==> src/rtl/rvga_mem_initiator.sv <==
// Single-outstanding load/store initiator for the rvga memory port.
// Define RVGA_MEM_TIMEOUT_EN to abort a REQ that sees no mem_resp_v_i within timeout_p cycles.
module rvga_mem_initiator #(
  parameter int unsigned word_width_p = 32,
  parameter int unsigned timeout_p    = 1024
) (
  input  logic                    clk_i,
  input  logic                    rst_i,
  input  logic                    req_v_i,
  input  logic                    req_we_i,
  input  logic [word_width_p-1:0] req_addr_i,
  input  logic [word_width_p-1:0] req_data_i,
  output logic                    req_ready_o,
  output logic                    mem_r_v_o,
  output logic                    mem_w_v_o,
  output logic [word_width_p-1:0] mem_addr_o,
  output logic [word_width_p-1:0] mem_data_o,
  input  logic [word_width_p-1:0] mem_data_i,
  input  logic                    mem_resp_v_i,
  output logic                    resp_v_o,
  output logic [word_width_p-1:0] resp_data_o,
  output logic                    resp_err_o,
  input  logic                    resp_yumi_i
);

  typedef enum logic [1:0] {IDLE, REQ, DONE} state_e;

  state_e                  r_state;
  logic                    r_we;
  logic [word_width_p-1:0] r_addr;
  logic [word_width_p-1:0] r_wdata;
  logic [word_width_p-1:0] r_rdata;
  logic                    r_err;
  logic                    r_ready;
  logic                    r_mem_r_v;
  logic                    r_mem_w_v;
  logic                    r_resp_v;

`ifdef RVGA_MEM_TIMEOUT_EN
  localparam int unsigned CNT_W = $clog2(timeout_p + 1);
  logic [CNT_W-1:0] r_cnt;
  logic [CNT_W-1:0] w_cnt_next;
  logic             w_expire;

  assign w_cnt_next = r_cnt + 1'b1;
  // Expiry fires on the edge that would bring the count to timeout_p.
  assign w_expire   = (w_cnt_next == CNT_W'(timeout_p));
`endif

  always_ff @(posedge clk_i) begin
    if (rst_i) begin
      r_state   <= IDLE;
      r_we      <= 1'b0;
      r_addr    <= '0;
      r_wdata   <= '0;
      r_rdata   <= '0;
      r_err     <= 1'b0;
      r_ready   <= 1'b1;
      r_mem_r_v <= 1'b0;
      r_mem_w_v <= 1'b0;
      r_resp_v  <= 1'b0;
`ifdef RVGA_MEM_TIMEOUT_EN
      r_cnt     <= '0;
`endif
    end else begin
      case (r_state)
        IDLE: begin
          if (req_v_i) begin
            r_we    <= req_we_i;
            r_addr  <= req_addr_i;
            r_wdata <= req_data_i;
            r_rdata <= '0;
            r_ready <= 1'b0;
            if (req_addr_i[1:0] != 2'b00) begin
              r_state  <= DONE;
              r_err    <= 1'b1;
              r_resp_v <= 1'b1;
            end else begin
              r_state   <= REQ;
              r_err     <= 1'b0;
              r_mem_r_v <= ~req_we_i;
              r_mem_w_v <= req_we_i;
`ifdef RVGA_MEM_TIMEOUT_EN
              r_cnt     <= '0;
`endif
            end
          end
        end
        REQ: begin
          // A response in the expiry cycle takes priority over the timeout.
          if (mem_resp_v_i) begin
            r_rdata   <= r_we ? '0 : mem_data_i;
            r_mem_r_v <= 1'b0;
            r_mem_w_v <= 1'b0;
            r_resp_v  <= 1'b1;
            r_state   <= DONE;
          end
`ifdef RVGA_MEM_TIMEOUT_EN
          else if (w_expire) begin
            r_rdata   <= '0;
            r_err     <= 1'b1;
            r_mem_r_v <= 1'b0;
            r_mem_w_v <= 1'b0;
            r_resp_v  <= 1'b1;
            r_state   <= DONE;
          end else begin
            r_cnt <= w_cnt_next;
          end
`endif
        end
        DONE: begin
          if (resp_yumi_i) begin
            r_resp_v <= 1'b0;
            r_ready  <= 1'b1;
            r_state  <= IDLE;
          end
        end
        default: begin
          r_state   <= IDLE;
          r_ready   <= 1'b1;
          r_mem_r_v <= 1'b0;
          r_mem_w_v <= 1'b0;
          r_resp_v  <= 1'b0;
        end
      endcase
    end
  end

  assign req_ready_o = r_ready;
  assign mem_r_v_o   = r_mem_r_v;
  assign mem_w_v_o   = r_mem_w_v;
  assign mem_addr_o  = r_addr;
  assign mem_data_o  = r_wdata;
  assign resp_v_o    = r_resp_v;
  assign resp_data_o = r_rdata;
  assign resp_err_o  = r_err;

endmodule
==> config.mk <==
export PLATFORM = ihp-sg13g2
export DESIGN_NAME = rvga_mem_initiator
export DESIGN_NICKNAME = d
export VERILOG_FILES = /design/src/rtl/rvga_mem_initiator.sv
export SDC_FILE = /design/constraint.sdc
export NUM_CORES = 1
export LEC_CHECK = 0
export ABC_AREA = 1
export ABC_CLOCK_PERIOD_IN_PS = 1050
export BUFFER_PORTS_ARGS = -buffer_cell sg13g2_buf_2
export CORE_ASPECT_RATIO = 1.75
export CORE_MARGIN = 17
export CORE_UTILIZATION = 50
export DETAILED_ROUTE_END_ITERATION = 16
export PLACE_DENSITY = 0.85
export RECOVER_POWER = 100
export SLEW_MARGIN = 10
export SYNTH_ARGS = -nofsm -noshare
export SYNTH_HDL_FRONTEND = slang
export SYNTH_SLANG_ARGS = --single-unit
==> constraint.sdc <==
create_clock -name clk_i -period 1.05 [get_ports clk_i]
set_clock_uncertainty 0.05 [all_clocks]
set_input_delay 0.0525 -clock clk_i [delete_from_list [all_inputs] [get_ports clk_i]]
set_output_delay 0.0525 -clock clk_i [all_outputs]
set_load 0.01 [all_outputs]
==> results.sh <==
export IMPL_r2r_end="mem_data_o[12]"
export IMPL_grt_pass1_vias=5635
export IMPL_finalNetCount=1136
export IMPL_io_buffers=202
export IMPL_core_region_area_um2=17690
export IMPL_vdd_drop_max_mv=6.648
export IMPL_antenna_found_initial=0
export IMPL_synth_area_leaders="dfrbpq_1 (56%), a21oi_1 (8.1%), o21ai_1 (6.7%), nand3_1 (4.5%), inv_1 (4.3%)"
export IMPL_fin_cells=1040
export IMPL_cpMostUsedCell="buf_8"
export IMPL_num_fill_cells=535
export IMPL_finalHoldViolations=0
export IMPL_hold_slack_ns=0.01505
export IMPL_clkSinkCount=104
export IMPL_relSlewSlack_pct=90.00
export IMPL_route_detailed_drc=0
export IMPL_worst_ep_required_time_ns=1.15
export IMPL_overflow=0
export IMPL_hold_path_class="input port to flip-flop"
export IMPL_slew_violations=0
export IMPL_rr_startpoint="r_state[1]"
export IMPL_dp_cells=891
export IMPL_max_cap_violations=0
export IMPL_failed_checks="fanout limit, setup timing"
export IMPL_io_pins=203
export IMPL_clk_root_buffer_cell="buf_8"
export IMPL_setup_viol_count_final=41
export IMPL_nWellTaps=0
export IMPL_synth_ff_latch_count=104
export IMPL_crit_path_cell_trace="inv_4 -> nand2_2 -> nor2_2 -> buf_8 -> buf_2 -> buf_8 -> buf_8 -> o21ai_1 -> a21oi_1"
export IMPL_synth_cell_types=21
export IMPL_placed_cell_area_um2=12180
export IMPL_drv_fanout=1
export IMPL_routed_wl_mm=31.99
export IMPL_grt_max_degree=17
export IMPL_cts_tree="built"
export IMPL_drt_metal2_wl_mm=17.15
export IMPL_avgViaCountPerCell=5.767
export IMPL_htreeDepth=4
export IMPL_p_leak_nw=315.5
export IMPL_syn_inst=546
export IMPL_start_kind="flip-flop"
export IMPL_seq_area_frac_synth_pct=55.76
export IMPL_cts_buffer_depth=2
export IMPL_synth_warnings=1
export IMPL_gp_congestion=0.5923
export IMPL_synth_top_area_share_pct=55.76
export IMPL_layout_drive_gt1_share_pct=28.56
export IMPL_critPathKind="flip-flop to flip-flop"
export IMPL_fmax_mhz=867.8
export IMPL_die_y_um=212.8
export IMPL_rows=46
export IMPL_ant_nets=0
export IMPL_dr_pass1_iters=4
export IMPL_die_area_um2=28990
export IMPL_fin_area_um2=15580
export IMPL_drt_initial_drc_count=478
export IMPL_post_route_period_util_pct=109.8
export IMPL_path_clk_slew_ns=0.03
export IMPL_hold_depth=5
export IMPL_endpoint_kind="flip-flop"
export IMPL_setup_slack_ns=-0.1024
export IMPL_yosysTopAreaCell="dfrbpq_1"
export IMPL_grt_pass1_wl_mm=42.66
export IMPL_wl_metal4_mm=3.080
export IMPL_antennaDiodeCount=0
export IMPL_cp_max_fo=8
export IMPL_layout_area_overhead_vs_synth_pct=70.53
export IMPL_grt_use_total_pct=13.51
export IMPL_initial_core_util_pct=51.64
export IMPL_r2r_slack_ns=-0.10
export IMPL_worst_pin_slew_ns=0.2506
export IMPL_p_per_area_nw_per_um2=762.4
export IMPL_die_width_um=136.2
export IMPL_post_dp_hpwl_mm=18.16
export IMPL_numCtsBuffers=17
export IMPL_slowest_stage="dfrbpq_2"
export IMPL_crit_path_end="mem_data_o[12]"
export IMPL_syn_avg_cell_area_um2=16.74
export IMPL_routedWlPerCell_um=30.76
export IMPL_cp_startpoint="r_state[1]"
export IMPL_arrival_ns=1.26
export IMPL_routed_wl_metal3_mm=11.76
export IMPL_clock_latency_ns=0.30
export IMPL_synth_area_um2=9137
export IMPL_max_stage_delay_ns=0.21
export IMPL_period_needed_ns=1.152
export IMPL_outcome="finished, violations left"
export IMPL_r2r_cells=9
export IMPL_vias=5998
export IMPL_rsz0062_at_grt="true"
==> per-layer routing <==
metal | vias to the layer above | GRT usage, % | part of all wire [%]
Metal1 | 2733 | - | -
Metal2 | 2865 | 37.15 | 54
Metal3 | 396 | 17.49 | 37
Metal4 | 4 | 1.464 | 9.6
Metal5 | - | 0 | 0.028
==> metrics by stage <==
stage,total power [mW],TNS (ns),util (%),setup slack (ns)
floorplan,6.875,0,-,0.1327
global placement,7.530,0,68.74,0.01465
detailed placement,7.617,-1.880,68.83,-0.1505
CTS,11.42,-0.08260,83.83,-0.02579
global route,12.21,-6.481,88.06,-0.1746
finish,11.88,-1.080,88.06,-0.1024
==> worst max-delay path, delay by kind of cell (launching register included) <==
kind / cells / cell delay, ns
buf+inv: 5 / 0.39
compound gates: 2 / 0.22
flops: 1 / 0.21
simple gates: 2 / 0.14
==> what timing repair did <==
item                       CTS  global route
gates resized for setup     19            94
hold endpoints to repair    96             0
setup buffers               13            20
setup endpoints to repair   52            98
hold buffers                93             0
pin swaps                    9            22
==> registers in the layout, indices dropped and copies added, names as in the netlist <==
signal and cells:
mem_addr_o 32, resp_v_o 1, mem_r_v_o 1, r_we 1, mem_w_v_o 1, resp_err_o 1, resp_data_o 32, r_state 2
req_ready_o 1, mem_data_o 32
==> cells in the mapped netlist <==
cell,count
nand2b_1,5
nor3_1,2
nor2_1,22
nand3_1,45
buf_2,16
nor2_2,22
a21oi_1,82
inv_4,2
nand2_2,21
nand2b_2,9
buf_1,13
inv_1,73
nor2b_1,2
nand2_1,27
dfrbpq_1,104
buf_8,12
inv_2,1
a21oi_2,18
tiehi,1
o21ai_1,67
buf_4,2
==> worst min-delay path by stage <==
stage | start | to | slack [ns]
4_1_cts | mem_data_i[9] | resp_data_o[9] | 0.007
3_5_place_dp | rst_i | r_state[0] | 0.15
5_1_grt | mem_data_i[18] | resp_data_o[18] | -0.004
2_1_floorplan | rst_i | r_state[0] | 0.06
6_report | mem_data_i[18] | resp_data_o[18] | 0.02
3_3_place_gp | rst_i | r_state[0] | 0.14
==> cell families (layout without fill, tap and decap cells) <==
group	after synthesis	after routing	share of synthesized area, %
AO/OA/AOI/OAI	167	167	17.65
buffers and inverters	119	510	10.70
flip-flops	104	104	55.76
other	1	104	0.07943
AND/OR/NAND/NOR	155	155	15.81
==> area by class of cell <==
class | count | area [µm²] | area share [%]
flip-flops and latches | 104 | 5098 | 32.72
repair buffers | 409 | 5302 | 34.02
clock inverters | 8 | 43.55 | 0.2795
multi-input cells | 322 | 3208 | 20.59
tie cells | 104 | 754.8 | 4.844
clock buffers | 17 | 749.3 | 4.809
inverters | 76 | 426.4 | 2.736
==> layout by cell type, fill, tap and decap left out, drive strengths merged <==
master	count
a21oi	100
nor3	2
tiehi	104
buf	333
o21ai	67
nand2	48
nor2b	2
nor2	44
nand3	45
dlygate4sd3	93
dfrbpq	104
nand2b	14
inv	84
==> where the power goes <==
group          internal [mW]  switching [mW]
Sequential              5.85           0.174
Clock                   2.30            1.22
Combinational           1.21            1.12
Total                   9.36            2.52
(Power assumes the default switching activity.)
